[config.mk]
export PLATFORM = asap7
export DESIGN_NAME = sata_oob_ctrl
export DESIGN_NICKNAME = d
export VERILOG_FILES = /design/src/rtl/sata_oob_pkg.sv /design/src/rtl/sata_prim_det.sv /design/src/rtl/sata_oob_ctrl.sv
export SDC_FILE = /design/constraint.sdc
export NUM_CORES = 1
export LEC_CHECK = 0
export BUFFER_PORTS_ARGS = -buffer_cell BUFx2_ASAP7_75t_R
export CAP_MARGIN = 20
export CORE_MARGIN = 1
export CORE_UTILIZATION = 30
export CORNER = BC
export CTS_CLUSTER_SIZE = 28
export DETAILED_ROUTE_END_ITERATION = 6
export PLACE_DENSITY_LB_ADDON = 0.05
export SLEW_MARGIN = 30
export SYNTH_ARGS = -nofsm -noshare
export SYNTH_HDL_FRONTEND = slang
export SYNTH_HIERARCHICAL = 1
export SYNTH_MINIMUM_KEEP_SIZE = 0
export SYNTH_SLANG_ARGS = --single-unit
[constraint.sdc]
# times in ps, capacitances in fF
create_clock -name clk -period 805 [get_ports clk]
set_clock_uncertainty 10 [all_clocks]
set_input_delay 120.75 -clock clk [delete_from_list [all_inputs] [get_ports clk]]
set_output_delay 120.75 -clock clk [all_outputs]
set_load 1 [all_outputs]
[src/rtl/sata_oob_pkg.sv]
// Shared types and constants for the SATA host OOB / link bring-up controller.
// Build option OOB_AUTO_RETRY_EN enables timeout retries in sata_oob_ctrl.
package sata_oob_pkg;

  localparam int TMO_W = 20;

  typedef enum logic [3:0] {
    IDLE         = 4'd0,
    SEND_COMINIT = 4'd1,
    WAIT_COMINIT = 4'd2,
    SEND_COMWAKE = 4'd3,
    WAIT_COMWAKE = 4'd4,
    WAIT_RXACT   = 4'd5,
    SEND_D102    = 4'd6,
    SEND_ALIGN   = 4'd7,
    READY        = 4'd8,
    ERROR        = 4'd9
  } oob_state_e;

  // Primitives are stored as 32-bit dwords; the low half goes on the wire first.
  localparam logic [31:0] ALIGN_PRIM = 32'h7B4A4ABC;
  localparam logic [31:0] SYNC_PRIM  = 32'hB5B5957C;
  localparam logic [15:0] D102_WORD  = 16'h4A4A;

  // Returns {charisk, data} for one half of a primitive: phase 0 = K half.
  function automatic logic [17:0] prim_word(input logic [31:0] prim, input logic phase);
    if (phase) begin
      return {2'b00, prim[31:16]};
    end
    return {2'b01, prim[15:0]};
  endfunction

endpackage

[src/rtl/sata_prim_det.sv]
// Two-word primitive matcher: K-flagged low half followed by the plain high half.
// det pulses combinationally while the second word is on rxdata.
module sata_prim_det
  import sata_oob_pkg::*;
#(
  parameter logic [31:0] PRIM = 32'h0
) (
  input  logic        clk,
  input  logic        reset_n,
  input  logic [15:0] rxdata,
  input  logic [1:0]  rxcharisk,
  output logic        det
);

  logic cand_q;
  logic cand_d;

  always_comb begin
    cand_d = (rxcharisk == 2'b01) && (rxdata == PRIM[15:0]);
    det    = cand_q && (rxcharisk == 2'b00) && (rxdata == PRIM[31:16]);
  end

  // A candidate lives for exactly one cycle, so any other second word discards it.
  always_ff @(posedge clk or negedge reset_n) begin
    if (!reset_n) begin
      cand_q <= 1'b0;
    end else begin
      cand_q <= cand_d;
    end
  end

endmodule

[src/rtl/sata_oob_ctrl.sv]
// Host-side SATA OOB sequencer: COMINIT, COMWAKE, D10.2, ALIGN, SYNC, then link_up.
// Define OOB_AUTO_RETRY_EN to retry from COMINIT on timeout up to RETRY_MAX times.
module sata_oob_ctrl
  import sata_oob_pkg::*;
#(
  parameter logic [TMO_W-1:0] TIMEOUT_CYC = 20'd66000
`ifdef OOB_AUTO_RETRY_EN
  , parameter logic [3:0] RETRY_MAX = 4'd15
`endif
) (
  input  logic        clk,
  input  logic        reset_n,
  input  logic        start,
  output logic [15:0] txdata,
  output logic [1:0]  txcharisk,
  output logic        txelecidle,
  output logic        txcominit,
  output logic        txcomwake,
  input  logic        txcomfinish,
  input  logic        rxcominitdet,
  input  logic        rxcomwakedet,
  input  logic        rxelecidle,
  input  logic        rxbyteisaligned,
  input  logic [15:0] rxdata,
  input  logic [1:0]  rxcharisk,
  output logic        link_up,
  output logic [3:0]  state,
  output logic        error
);

  localparam logic [TMO_W-1:0] TMO_LAST = TIMEOUT_CYC - TMO_W'(1);

  oob_state_e       state_q, state_d, adv_state;
  logic [TMO_W-1:0] tmo_cnt_q, tmo_cnt_d;
  logic             phase_q, phase_d;
  logic [15:0]      txdata_q, txdata_d;
  logic [1:0]       txcharisk_q, txcharisk_d;
  logic             txelecidle_q, txelecidle_d;
  logic             txcominit_q, txcominit_d;
  logic             txcomwake_q, txcomwake_d;
  logic             link_up_q, link_up_d;
  logic             error_q, error_d;
  logic             align_det, sync_det;
  logic             adv, enter, counting, tmo_evt;
`ifdef OOB_AUTO_RETRY_EN
  logic [3:0]       retry_q, retry_d;
`endif

  sata_prim_det #(.PRIM(ALIGN_PRIM)) u_align_det (
    .clk       (clk),
    .reset_n   (reset_n),
    .rxdata    (rxdata),
    .rxcharisk (rxcharisk),
    .det       (align_det)
  );

  sata_prim_det #(.PRIM(SYNC_PRIM)) u_sync_det (
    .clk       (clk),
    .reset_n   (reset_n),
    .rxdata    (rxdata),
    .rxcharisk (rxcharisk),
    .det       (sync_det)
  );

  // Forward progress condition for each state, independent of start and timeout.
  always_comb begin
    adv       = 1'b0;
    adv_state = state_q;
    case (state_q)
      IDLE:         begin adv = start;                         adv_state = SEND_COMINIT; end
      SEND_COMINIT: begin adv = txcomfinish;                   adv_state = WAIT_COMINIT; end
      WAIT_COMINIT: begin adv = rxcominitdet;                  adv_state = SEND_COMWAKE; end
      SEND_COMWAKE: begin adv = txcomfinish;                   adv_state = WAIT_COMWAKE; end
      WAIT_COMWAKE: begin adv = rxcomwakedet;                  adv_state = WAIT_RXACT;   end
      WAIT_RXACT:   begin adv = !rxelecidle;                   adv_state = SEND_D102;    end
      SEND_D102:    begin adv = align_det && rxbyteisaligned;  adv_state = SEND_ALIGN;   end
      SEND_ALIGN:   begin adv = sync_det;                      adv_state = READY;        end
      READY:        begin adv = rxcominitdet;                  adv_state = SEND_COMINIT; end
      ERROR:        begin adv = 1'b0;                          adv_state = ERROR;        end
      default:      begin adv = 1'b1;                          adv_state = IDLE;         end
    endcase
  end

  always_comb begin
    counting = !(state_q inside {IDLE, READY, ERROR});
    tmo_evt  = counting && (tmo_cnt_q == TMO_LAST);
    state_d  = state_q;
    enter    = 1'b0;
`ifdef OOB_AUTO_RETRY_EN
    retry_d  = retry_q;
`endif

    // Priority: start drop, then detects, then timeout.
    if (state_q != IDLE && !start) begin
      state_d = IDLE;
      enter   = 1'b1;
    end else if (adv) begin
      state_d = adv_state;
      enter   = 1'b1;
    end else if (tmo_evt) begin
      enter = 1'b1;
`ifdef OOB_AUTO_RETRY_EN
      if (retry_q == RETRY_MAX) begin
        state_d = ERROR;
      end else begin
        state_d = SEND_COMINIT;
        retry_d = retry_q + 4'd1;
      end
`else
      state_d = ERROR;
`endif
    end

`ifdef OOB_AUTO_RETRY_EN
    if (state_d == IDLE || (enter && state_d == READY)) begin
      retry_d = 4'd0;
    end
`endif

    if (enter) begin
      tmo_cnt_d = '0;
    end else if (counting && tmo_cnt_q != TMO_LAST) begin
      tmo_cnt_d = tmo_cnt_q + TMO_W'(1);
    end else begin
      tmo_cnt_d = tmo_cnt_q;
    end

    phase_d = enter ? 1'b0 : !phase_q;

    // Outputs are computed for the state being entered so they register with it.
    txelecidle_d = 1'b1;
    txdata_d     = 16'h0000;
    txcharisk_d  = 2'b00;
    case (state_d)
      SEND_D102: begin
        txelecidle_d = 1'b0;
        txdata_d     = D102_WORD;
      end
      SEND_ALIGN: begin
        txelecidle_d              = 1'b0;
        {txcharisk_d, txdata_d}   = prim_word(ALIGN_PRIM, phase_d);
      end
      READY: begin
        txelecidle_d              = 1'b0;
        {txcharisk_d, txdata_d}   = prim_word(SYNC_PRIM, phase_d);
      end
      default: begin
        txelecidle_d = 1'b1;
      end
    endcase

    txcominit_d = enter && (state_d == SEND_COMINIT);
    txcomwake_d = enter && (state_d == SEND_COMWAKE);
    link_up_d   = (state_d == READY);
    error_d     = (state_d == ERROR);
  end

  always_ff @(posedge clk or negedge reset_n) begin
    if (!reset_n) begin
      state_q      <= IDLE;
      tmo_cnt_q    <= '0;
      phase_q      <= 1'b0;
      txdata_q     <= 16'h0000;
      txcharisk_q  <= 2'b00;
      txelecidle_q <= 1'b1;
      txcominit_q  <= 1'b0;
      txcomwake_q  <= 1'b0;
      link_up_q    <= 1'b0;
      error_q      <= 1'b0;
`ifdef OOB_AUTO_RETRY_EN
      retry_q      <= 4'd0;
`endif
    end else begin
      state_q      <= state_d;
      tmo_cnt_q    <= tmo_cnt_d;
      phase_q      <= phase_d;
      txdata_q     <= txdata_d;
      txcharisk_q  <= txcharisk_d;
      txelecidle_q <= txelecidle_d;
      txcominit_q  <= txcominit_d;
      txcomwake_q  <= txcomwake_d;
      link_up_q    <= link_up_d;
      error_q      <= error_d;
`ifdef OOB_AUTO_RETRY_EN
      retry_q      <= retry_d;
`endif
    end
  end

  assign state      = state_q;
  assign txdata     = txdata_q;
  assign txcharisk  = txcharisk_q;
  assign txelecidle = txelecidle_q;
  assign txcominit  = txcominit_q;
  assign txcomwake  = txcomwake_q;
  assign link_up    = link_up_q;
  assign error      = error_q;

endmodule

# After elaboration in Yosys (flattened, before gate mapping)
# Cells that the tools add are included.
# word_totals
ff_bits,50
output_inout_bits,27
inputBits,26
# op_classes
addsub,1
muxes,21
reduce_logical,25
eq_ne,22
# ops
cell,count
$mux 18,4
$pmux 16 s3,1
$mux 20,2
$pmux 4 s9,1
$eq 16x15->1 const B,2
$eq 16x16->1 const B,2
$eq 4x3->1 const B,6
$add 20x1->20 const B,1
$eq 20x17->1 const B,1
$ne 20x17->1 const B,1
$eq 4x4->1 const B,4
$eq 4x2->1 const B,3
$logic_and 1x1->1,12
$mux 4,3
$eq 4x1->1 const B,2
$mux 1,8
$pmux 1 s8,1
$reduce_or 2->1,3
$logic_not 1->1,4
$logic_not 4->1,1
$pmux 2 s2,1
$reduce_bool 4->1,1
$reduce_bool 3->1,1
$reduce_or 3->1,1
other kinds (3),3

# Depth between registers and ports, before layout
# Gate-level depths: netlist of the first run.
# logic_depth
word_depth,12
mapped_depth,14
depth_no_buf,12

# Cells and area by module
# Netlist of the first run, hierarchy kept.
# modules_own_cells
mod,n_inst,seq_area_each_um2,area_each_um2,cells_per_inst
sata_oob_ctrl,1,15.163,32.980,232
sata_prim_det at u_align_det,1,0.379,1.662,17
sata_prim_det at u_sync_det,1,0.379,1.618,17

# Worst setup path after synthesis of the first run
# No wires, ideal clock.
# synth_path
kind,in2reg
from,in rxdata[5]
to,reg tmo_cnt_q[10]
path_stages,13
t_arrival_ps,393.4
path_buffers,2
setup_time_ps,14.6
required_ps,780.4
path_slack_ps,387.0
path_cell_list,AND4x1 -> AND4x1 -> AND5x1 -> AND4x2 -> OR2x2 -> AO21x1 -> OA211x2 -> BUFx3 -> NOR3x1 -> BUFx2 -> OR4x1 -> XOR2x2 -> AND2x2
# synth_via
elab_cells_between_ends,10
classes_between,eq/ne (2); mux (4); reduce/logical (4)
# synth_rtl
item,line_no,rtl
from (decl),sata_oob_ctrl.sv:24,"input logic [15:0] rxdata,"
$eq 16x16->1 (*),sata_prim_det.sv:20,det = cand_q && (rxcharisk == 2'b00) && (rxdata == PRIM[31:16]);
$logic_and 1x1->1 (*),sata_prim_det.sv:20,
net sync_det,sata_oob_ctrl.sv:43,"logic align_det, sync_det;"
$pmux 1 s8 (*),sata_oob_ctrl.sv:69,case (state_q)
$mux 1 (*),sata_oob_ctrl.sv:97,end else if (adv) begin
$mux 1 (*),sata_oob_ctrl.sv:94,if (state_q != IDLE && !start) begin
$mux 20 or $reduce_bool 2->1 (tied branches),-,
to (signal assigned),sata_oob_ctrl.sv:175,tmo_cnt_q <= tmo_cnt_d;
to (decl),sata_oob_ctrl.sv:34,"logic [TMO_W-1:0] tmo_cnt_q, tmo_cnt_d;"
# Mark *: on every way through the listed nets, which the timed path passes. The rest lies on a longest branch.
# A chain may end at the register's enable or synchronous reset.

# Worst setup path in the final report of the first run
# layout_path
from,in rxdata[5]
to,reg tmo_cnt_q[3]
# Same word-level chain as after synthesis.

==> summary.md, run 1 <==
| Metric | Value |
|---|---|
| # port buffers | between 50 and 60 |
| Number of synthesized register bits | 42 |
| Area share of the largest cell type after synthesis | 0.439 |
| DRT iter0 DRCs | 33 |
| Placeable Area | 118 µm² |
| Width of the chip | 13.0 µm |
| Most common cell after layout, fill and taps aside | BUFx2 |
| Worst skew pair latency | roughly 44 ps |
| Synthesized cell area | 36.3 µm² |
| Drt drc | 0 |
| Crit path kind | input pin to flop |
| Row cnt | 40 |
| Clk pwr share | 0.183 |
| Clock Path Buffers | 2 |
| Worst setup EP type | flop |
| Number of buffers inserted by hold repair at cts | 0 |
| Power Density | between 7000 and 8000 nW/µm² |
| Top cells by area, synth | DFFASRHQNx1 44%, AND2x2 5.5%, INVx1 4.3%, AND4x1 3.7%, AND3x1 3.6% |
| Routability-driven placement congestion ratio | between 0.5 and 0.6 |
| IO Pins | 53 |
| Clock slew at reported path FFs | 20 ps |
| Number of global-route vias before repair | 2321 |
| Post-synth ARST share | 1.00 |
| Critical Path AT | roughly 430 ps |
| Vias per cell | 5.86 |
| Slew Limit Headroom | 0.563 |
| Max H-tree Level | 2 |
| Fmax | about 2500 MHz |
| ANT cells | 0 |
| PostCTS Resize Cnt | 0 |
| Fillers | 599 |
| Die ar. | 169 µm² |
| Final cell count without fillers | 425 |
| Placed insts | 417 |
| RSZ-0062 raised after global routing | false |
| Nets | 370 |
| Startpoint Class | input pin |
| Via count | roughly 2.5k |
| Initial cell density of the core | 0.306 |
| Clock buffer count from CTS | 5 |
| Largest net degree at the start of global routing | 43 |
| Max-cap viol count | 0 |
| Multi-input gate area | about 17 µm² |
| Count of final setup violators | 0 |
| Postcts setup bufs | 0 |
| Antenna Nets Post-Route | 0 |
| Sequential area share after synthesis | 0.439 |
| Reg power frac | 0.288 |
| Syn Inst Count | ~270 |
| Synth warn | 34 |
| Peak VDD IR | 2.41 mV |
| Post-DP HPWL | 515 µm |
| Register Area | 15.9 µm² |
| Psw | 0.136 mW |
| First-pass GRT wire length | 1.12 mm |
| Global route overflow | 0 |
| Dominant synthesized flop cell | DFFASRHQNx1 |
| Cell internal pwr | 0.178 mW |
| All-Layer GR Usage | 0.0521 |
| Sw Share | 0.432 |
| Area grow syn2layout | 19.5% |
| Fin crit period | roughly 400 ps |
| 1st-pass router iterations | 3 |
| Gate power share | 0.529 |
| CTS tree | done |
| Clk sinks | 42 |
| Dominant cell type by area after synthesis | DFFASRHQNx1 |
| Routed wire length | 692 µm |
| Share of layout cells above drive strength 1 | 0.333 |
| Final hold violation count | 0 |
| HP Class | flop to flop |
| Syn avg cell area | 0.136 µm² |
| Outcome | finished, final reports clean |
| CP required | 834 ps |
| Clk root buf | BUFx4 |
| Die H | 13.0 µm |
| Max-slew violation count | 0 |
| LEAKAGE | 20.4 nW |
| Most frequent cells in the layout | 51 x BUFx2, 42 x DFFASRHQNx1, 42 x TIEHIx1, 36 x INVx1, 23 x AND2x2 |
| Least-Margin Pin Slew | 140 ps |
| Final setup TNS | 0 ps |
| Part of the cycle the worst path needs | 0.495 |
| Crit-path max FO | 20 |
| Post-synth cell types | 36 |
| WL/cell | 1.63 µm |
## cell type report
type	count	area share
clock buffers	7	0.0212
clock inverters	1	0.00202
inverters	39	0.0404
multi-input cells	162	0.386
flip-flops and latches	42	0.367
well taps	80	0.0538
tie cells	43	0.0434
repair buffers	51	0.0858
## state kept, by name (all words and copies together) (netlist names)
signal and cells:
txcharisk 1, u_align_det/cand_q 1, txcomwake 1, error 1, state 4, phase_q 1, u_sync_det/cand_q 1, txelecidle 1
tmo_cnt_q 20, txcominit 1, link_up 1, txdata 9
## metal layers
layer | vias to the layer above | routed length (µm) | track usage | share of wire
M4 | 19 | 68 | 0.0251 | 0.098
M2 | 1364 | 278 | 0.117 | 0.40
M5 | 0 | 21 | 0.0166 | 0.030
M1 | 997 | - | - | -
M3 | 112 | 324 | 0.0985 | 0.47
M6 | 0 | 0 | 0 | 0
M7 | - | 0 | 0 | 0
## power groups by stage
stage	logic (mW)	clock network, mW	registers [mW]
floorplan	0.160	0	0.0831
global placement	0.168	0	0.0923
detailed placement	0.168	0	0.0920
CTS	0.168	0.0585	0.0904
global route	0.176	0.0611	0.0914
finish	0.166	0.0574	0.0903
## critical path: stages
cell and delay (ps):
BUFx2 12, AND4x1 22, AND4x1 22, AND5x1 32
AND4x2 26, OR2x2 14, AO21x1 13, OA211x2 30
OR2x2 29, NOR3x1 49, OA211x2 52
## through the flow
stage               power, mW   util  worst slack (ps)  hold slack (ps)  cell area, µm²
floorplan               0.243      -               387             32.7            38.0
finish                  0.313  0.366               406             36.1            43.3
detailed placement      0.260  0.358               361             35.8            42.3
CTS                     0.317  0.366               407             35.9            43.3
global route            0.328  0.366               398             37.6            43.3
global placement        0.260  0.358               364             35.2            42.3
## cells by family after synthesis
logic type	Yosys count	synth area share
AO/OA/AOI/OAI	40	0.120
XOR/XNOR	10	0.0442
buffers and inverters	58	0.0949
flip-flops	42	0.439
other	4	0.00483
AND/OR/NAND/NOR	112	0.297
## path summary, 6_finish.rpt
kind | slack, ps | to | from | cells past startpoint
max | 406 | tmo_cnt_q[3] | rxdata[5] | 11
min | 36 | tmo_cnt_q[7] | tmo_cnt_q[7] | 1
max reg2reg | 488 | tmo_cnt_q[17] | state[1] | 7
min reg2reg | 36 | tmo_cnt_q[7] | tmo_cnt_q[7] | 1
max in group asynchronous | 640 | txelecidle | reset_n | 1
min in group asynchronous | 92 | link_up | reset_n | 1
## cells in the mapped netlist (7+ instances only)
| library cell | number |
|---|---|
| NOR2x1 | 10 |
| OAI21x1 | 7 |
| INVx1 | 36 |
| DFFASRHQNx1 | 42 |
| NAND2x1 | 9 |
| AND4x1 | 13 |
| AND3x1 | 15 |
| AND2x2 | 23 |
| OR3x1 | 13 |
| AO21x1 | 15 |
| OR4x1 | 9 |
| BUFx2 | 12 |
(Power assumes the default switching activity.)
==> run 2, diff against run 1 <==
--- a/config.mk
+++ b/config.mk
@@ -5,6 +5,7 @@
 export SDC_FILE = /design/constraint.sdc
 export NUM_CORES = 1
 export LEC_CHECK = 0
+export ABC_AREA = 1
 export BUFFER_PORTS_ARGS = -buffer_cell BUFx2_ASAP7_75t_R
 export CAP_MARGIN = 20
 export CORE_MARGIN = 1
==> constraint.sdc (replaced) <==
# times in ps, capacitances in fF
create_clock -name clk -period 370 [get_ports clk]
set_clock_uncertainty 10 [all_clocks]
set_input_delay 55.5 -clock clk [delete_from_list [all_inputs] [get_ports clk]]
set_output_delay 55.5 -clock clk [all_outputs]
set_load 1 [all_outputs]
==> summary.md, run 2 <==
| Metric | Value |
|---|---|
| Die H | 14.5 µm |
| Synth cell count leaders | 79 x NAND2x1, 54 x NOR2x1, 50 x INVx1 |
| Routability-driven placement congestion ratio | 0.520 |
| First-pass GRT wire length | between 1 and 1.5 mm |
| Nets | 492 |
| RSZ-0062 raised after global routing | false |
| Hold Worst Slack | around 22 ps |
| HP Class | input pin to async pin |
| Power Density | 15400 nW/µm² |
| Max-slew violation count | 0 |
| DRT iter0 DRCs | 26 |
| Clock buffer count from CTS | 5 |
| Row cnt | 45 |
| Number of synthesized register bits | 42 |
| Fmax | 3380 MHz |
| Number of buffers inserted by hold repair at cts | 0 |
| Fin crit period | a little under 300 ps |
| Largest net degree at the start of global routing | 43 |
| ANT cells | 0 |
| Multi-input gate area | 25.8 µm² |
| 1st-pass router iterations | 3 |
| CP Cell Sequence | NAND2x2 > NOR2x2 > NOR2x1 > INVx2 > NAND3x2 > INVx2 > AND2x2 > OA21x2 |
| Peak VDD IR | 3.61 mV |
| CTS tree | done |
| Share of layout cells above drive strength 1 | 0.274 |
| Most common cell after layout, fill and taps aside | NAND2x1 |
| Startpoint Class | flop |
| Postcts setup bufs | 0 |
| Dominant cell type by area after synthesis | DFFASRHQNx1 |
| Die ar. | about 210 µm² |
| Top cells by area, synth | DFFASRHQNx1 34%, NAND2x1 15%, NOR2x1 10%, INVx1 4.7%, AND2x2 3.6% |
| R2R Path End | tmo_cnt_q[12] |
| # port buffers | 51 |
| Clk root buf | BUFx4 |
| Final hold violation count | 0 |
| Post-DP HPWL | 697 µm |
| Crit-path max FO | 16 |
| Sequential area share after synthesis | 0.341 |
| Antenna Nets Post-Route | 0 |
| Area share of the largest cell type after synthesis | 0.341 |
| Worst setup EP type | flop |
| Outcome | finished, final reports clean |
| Worst skew pair latency | 44 ps |
| Reg with most FFs | tmo_cnt_q |
| Part of the cycle the worst path needs | 0.799 |
| Clock Path Buffers | 2 |
| All-Layer GR Usage | 0.0525 |
| Least-Margin Pin Slew | 140 ps |
| Post-synth cell types | 33 |
| Worst path slowest cell | DFFASRHQNx1 |
| Drt drc | 0 |
| Syn avg cell area | 0.122 µm² |
| Top-count cell post-synth | NAND2x1 |
| Via count | 3027 |
| Count of final setup violators | 0 |
| Synthesized cell area | 46.7 µm² |
| Post-synth ARST share | 1.00 |
| Slew Limit Headroom | 0.563 |
| Width of the chip | 14.5 µm |
| Global route overflow | 0 |
| Max H-tree Level | 2 |
| CP required | approximately 400 ps |
| Worst reg-to-reg path cell count | 8 |
| Clock slew at reported path FFs | between 20 and 25 ps |
| Area grow syn2layout | 16.5% |
| Initial cell density of the core | 0.309 |
| WL/cell | 1.54 µm |
| IO Pins | 53 |
| Clk sinks | 42 |
| Crit-path max cell delay | approximately 77 ps |
| Placeable Area | roughly 150 µm² |
| Fillers | 795 |
| Routed wire length | ~860 µm |
| Crit path kind | flop to flop |
| Max-cap viol count | 0 |
| Synth warn | 34 |
| R2r setup slk | 74 ps |
| Syn Inst Count | 382 |
| Max reg flops | 20 |
| PostCTS Resize Cnt | 0 |
| Most frequent cells in the layout | 79 x NAND2x1, 54 x NOR2x1, 51 x BUFx2, 50 x INVx1 |
| Number of global-route vias before repair | about 2.9k |
| Crit-path most repeated cell | INVx2 |
| RR Startpoint | state[0] |
| Register Area | 15.9 µm² |
| Dominant synthesized flop cell | DFFASRHQNx1 |
| LEAKAGE | 26.6 nW |
| Critical Path AT | 326 ps |
| Final setup TNS | 0 ps |
| Vias per cell | 5.43 |
-- run 2: metrics by stage --
| step | power, mW | std cells | setup slack (ps) | util | cell area (µm²) |
|---|---|---|---|---|---|
| after floorplan | 0.665 | 421 | 103 | - | 48.4 |
| after global placement | 0.732 | 549 | 70.0 | 0.354 | 53.5 |
| after detailed placement | 0.732 | 549 | 67.6 | 0.354 | 53.5 |
| after CTS | 0.852 | 557 | 74.8 | 0.361 | 54.4 |
| after global routing | 0.883 | 557 | 62.6 | 0.361 | 54.4 |
| final | 0.839 | 557 | 74.4 | 0.361 | 54.4 |
-- run 2: routing by layer --
metal / routed length, µm / vias up / track usage
M1: - / 1270 / -
M6: 0 / 0 / 0
M3: 396 / 90 / 0.0986
M4: 53 / 23 / 0.0187
M5: 28 / 0 / 0.0175
M7: 0 / - / 0
M2: 378 / 1644 / 0.123
-- run 2: worst max-delay path: cells and delay by family, from the launching register on --
kind                   cells  cell delay [ps]
DFF                        1               77
AOI/OAI and AO/OA          1               12
and+or+nand+nor            5              131
buffers and inverters      2               54
-- run 2: kinds of logic after synthesis --
family / count (synthesis) / share of synthesized area
and+or+nand+nor: 214 / 0.459
AOI/OAI and AO/OA: 38 / 0.0933
buffers and inverters: 84 / 0.103
other: 4 / 0.00375
DFF: 42 / 0.341
-- run 2: power by group --
part	leakage (nW)	total [mW]	internal, mW	switching (mW)
combinational	21.6	0.533	0.173	0.360
clock	0.756	0.118	0.0547	0.0632
sequential	4.31	0.188	0.156	0.0314
total	26.6	0.839	0.384	0.455
-- run 2: area by class of cell --
type / instances / share of cell area
multi-input combinational: 252 / 0.474
sequential: 42 / 0.293
timing repair buffer: 52 / 0.0699
inverter: 70 / 0.0635
tap: 90 / 0.0482
tie: 43 / 0.0346
clock buffer: 6 / 0.0137
clock inverter: 2 / 0.00348
-- run 2: how the worst max path moves through the flow --
stage | from | to | slack [ps] | cells after the start
finish | state[0] | tmo_cnt_q[12] | 74 | 8
floorplan | rxdata[9] | tmo_cnt_q[12] | 103 | 14
global placement | rxdata[10] | txelecidle | 70 | 17
CTS | state[0] | tmo_cnt_q[12] | 75 | 8
global route | state[0] | tmo_cnt_q[12] | 63 | 8
detailed placement | rxdata[2] | tmo_cnt_q[18] | 68 | 14
==> run 3, diff against run 2 <==
--- a/config.mk
+++ b/config.mk
@@ -5,7 +5,7 @@
 export SDC_FILE = /design/constraint.sdc
 export NUM_CORES = 1
 export LEC_CHECK = 0
-export ABC_AREA = 1
+export ABC_AREA = 0
 export BUFFER_PORTS_ARGS = -buffer_cell BUFx2_ASAP7_75t_R
 export CAP_MARGIN = 20
 export CORE_MARGIN = 1
==> constraint.sdc (replaced) <==
# times in ps, capacitances in fF
create_clock -name clk -period 287 [get_ports clk]
set_clock_uncertainty 10 [all_clocks]
set_input_delay 43.05 -clock clk [delete_from_list [all_inputs] [get_ports clk]]
set_output_delay 43.05 -clock clk [all_outputs]
set_load 1 [all_outputs]
==> summary.md, run 3 (same netlist as run 1, synthesis figures left out) <==
| Metric | Value |
|---|---|
| Clock Path Buffers | 2 |
| Drt drc | 0 |
| Part of the cycle the worst path needs | 0.994 |
| Hold path depth | 2 |
| M3 Track Usage GR | 0.103 |
| Width of the chip | approximately 13 µm |
| Slew Limit Headroom | 0.685 |
| RSZ-0062 raised after global routing | true |
| Global route overflow | 0 |
| Grt peak-use layer | M2 |
| Least-Margin Pin Slew | 101 ps |
| Routability-driven placement congestion ratio | 0.528 |
| Row cnt | 40 |
| R2R Path End | txdata[13] |
| Clock slew at reported path FFs | 18 ps |
| Reg with most FFs | tmo_cnt_q |
| # port buffers | 51 |
| RR Startpoint | u_sync_det/cand_q |
| IO Pins | 53 |
| LEAKAGE | 24.3 nW |
| Post-layout util | 0.398 |
| Placeable Area | around 120 µm² |
| Post-DP HPWL | 562 µm |
| Outcome | finished, final reports clean |
| Antenna Nets Post-Route | 0 |
| Startpoint Class | input pin |
| Clock buffer count from CTS | 5 |
| Die ar. | 169 µm² |
| Worst setup EP type | flop |
| Max H-tree Level | 2 |
| Final setup TNS | 0 ps |
| Routed wire length | around 730 µm |
| Clk sinks | 42 |
| Initial cell density of the core | 0.306 |
| R2r setup slk | 11 ps |
| Largest net degree at the start of global routing | 31 |
| Most frequent cells in the layout | 47 x BUFx2, 42 x DFFASRHQNx1, 42 x TIEHIx1, 35 x INVx1, 30 x BUFx3 |
| Final hold violation count | 0 |
| Fmax | 3510 MHz |
| Crit path kind | input pin to flop |
| WL/cell | 1.60 µm |
| Vias per cell | 5.75 |
| Count of final setup violators | 0 |
| HP Class | input pin to flop |
| CP required | about 300 ps |
| Nets | around 400 |
| Peak VDD IR | 6.92 mV |
| All-Layer GR Usage | 0.0546 |
| Clk root buf | BUFx4 |
| Share of layout cells above drive strength 1 | 0.398 |
| Worst skew pair latency | around 43 ps |
| Max-cap viol count | 0 |
| Hold_sp | rxdata[6] |
| Number of buffers inserted by hold repair at cts | 0 |
| Max reg flops | 20 |
| Fin crit period | 285 ps |
| Routing usage on M2 | 0.125 |
| Worst Hold Endpoint | u_sync_det/cand_q |
| Register Area | 15.9 µm² |
| Via count | 2630 |
| Max-slew violation count | 0 |
| M4 Resource Use GR | 0.0201 |
| Area grow syn2layout | 30.1% |
| Most common cell after layout, fill and taps aside | BUFx2 |
| Power Density | 21900 nW/µm² |
| Fillers | approximately 630 |
| 1st-pass router iterations | 3 |
| Die H | approximately 13 µm |
| First-pass GRT wire length | 1.18 mm |
| DRT iter0 DRCs | 38 |
| Number of global-route vias before repair | 2564 |
| CTS tree | done |
| Multi-input gate area | roughly 17 µm² |
| Worst reg-to-reg path cell count | 11 |
| ANT cells | 0 |
| Critical Path AT | about 300 ps |
| Crit-path max FO | 7 |
run 3: how the worst max path moves through the flow:
stage,to,slack [ps],depth (start not counted),from
floorplan,tmo_cnt_q[10],-31,13,rxdata[5]
global placement,tmo_cnt_q[10],-44,12,rxdata[5]
detailed placement,tmo_cnt_q[10],-45,12,rxdata[5]
CTS,tmo_cnt_q[10],3,12,rxdata[5]
global route,tmo_cnt_q[10],-0.3,12,rxdata[8]
finish,tmo_cnt_q[10],2,12,rxdata[8]
run 3: what timing repair did:
item                                   in CTS  in global routing
resized for setup                           0                 10
gates cloned                                1                  0
pin swaps                                   1                  8
setup buffers                               0                  1
endpoints found under the hold margin       0                  0
setup endpoints to repair                   1                  4
run 3: critical path, cell delays in order:
cell	delay, ps
BUFx6f	9
AND4x1	22
AND4x1	20
AND5x1	28
AND4x2	26
OR2x2	14
AO21x1	12
OA211x2	32
NOR3x2	18
OR4x1	36
XOR2x2	27
AND2x2	14
run 3: area by class of cell:
cell class                      count  area share
Clock buffer                        7      0.0207
Inverter                           39      0.0374
Multi-Input combinational cell    163       0.369
Sequential cell                    42       0.338
Tap cell                           80      0.0495
Tie cell                           43      0.0399
Timing Repair Buffer               83       0.146
run 3: metrics by stage:
step	cells	hold WS [ps]	power (mW)	instance area (µm²)	worst slack (ps)
finish	457	3.43	1.03	47.2	1.72
global route	457	1.61	1.08	47.2	-0.338
CTS	456	2.30	1.03	46.9	2.64
detailed placement	448	36.0	0.864	45.7	-44.9
global placement	448	36.4	0.867	45.7	-43.7
floorplan	305	7.26	0.733	38.8	-30.7
run 3: layer usage:
metal / vias to the layer above / wire [µm]
M1: 1062 / -
M2: 1430 / 312
M3: 102 / 345
M4: 36 / 45
M5: 0 / 29
M6: 0 / 0
M7: - / 0
run 3: power breakdown:
part           total (mW)  switching, mW  internal (mW)
Clock               0.160         0.0709         0.0887
Combinational       0.644          0.328          0.316
Sequential          0.229         0.0221          0.207
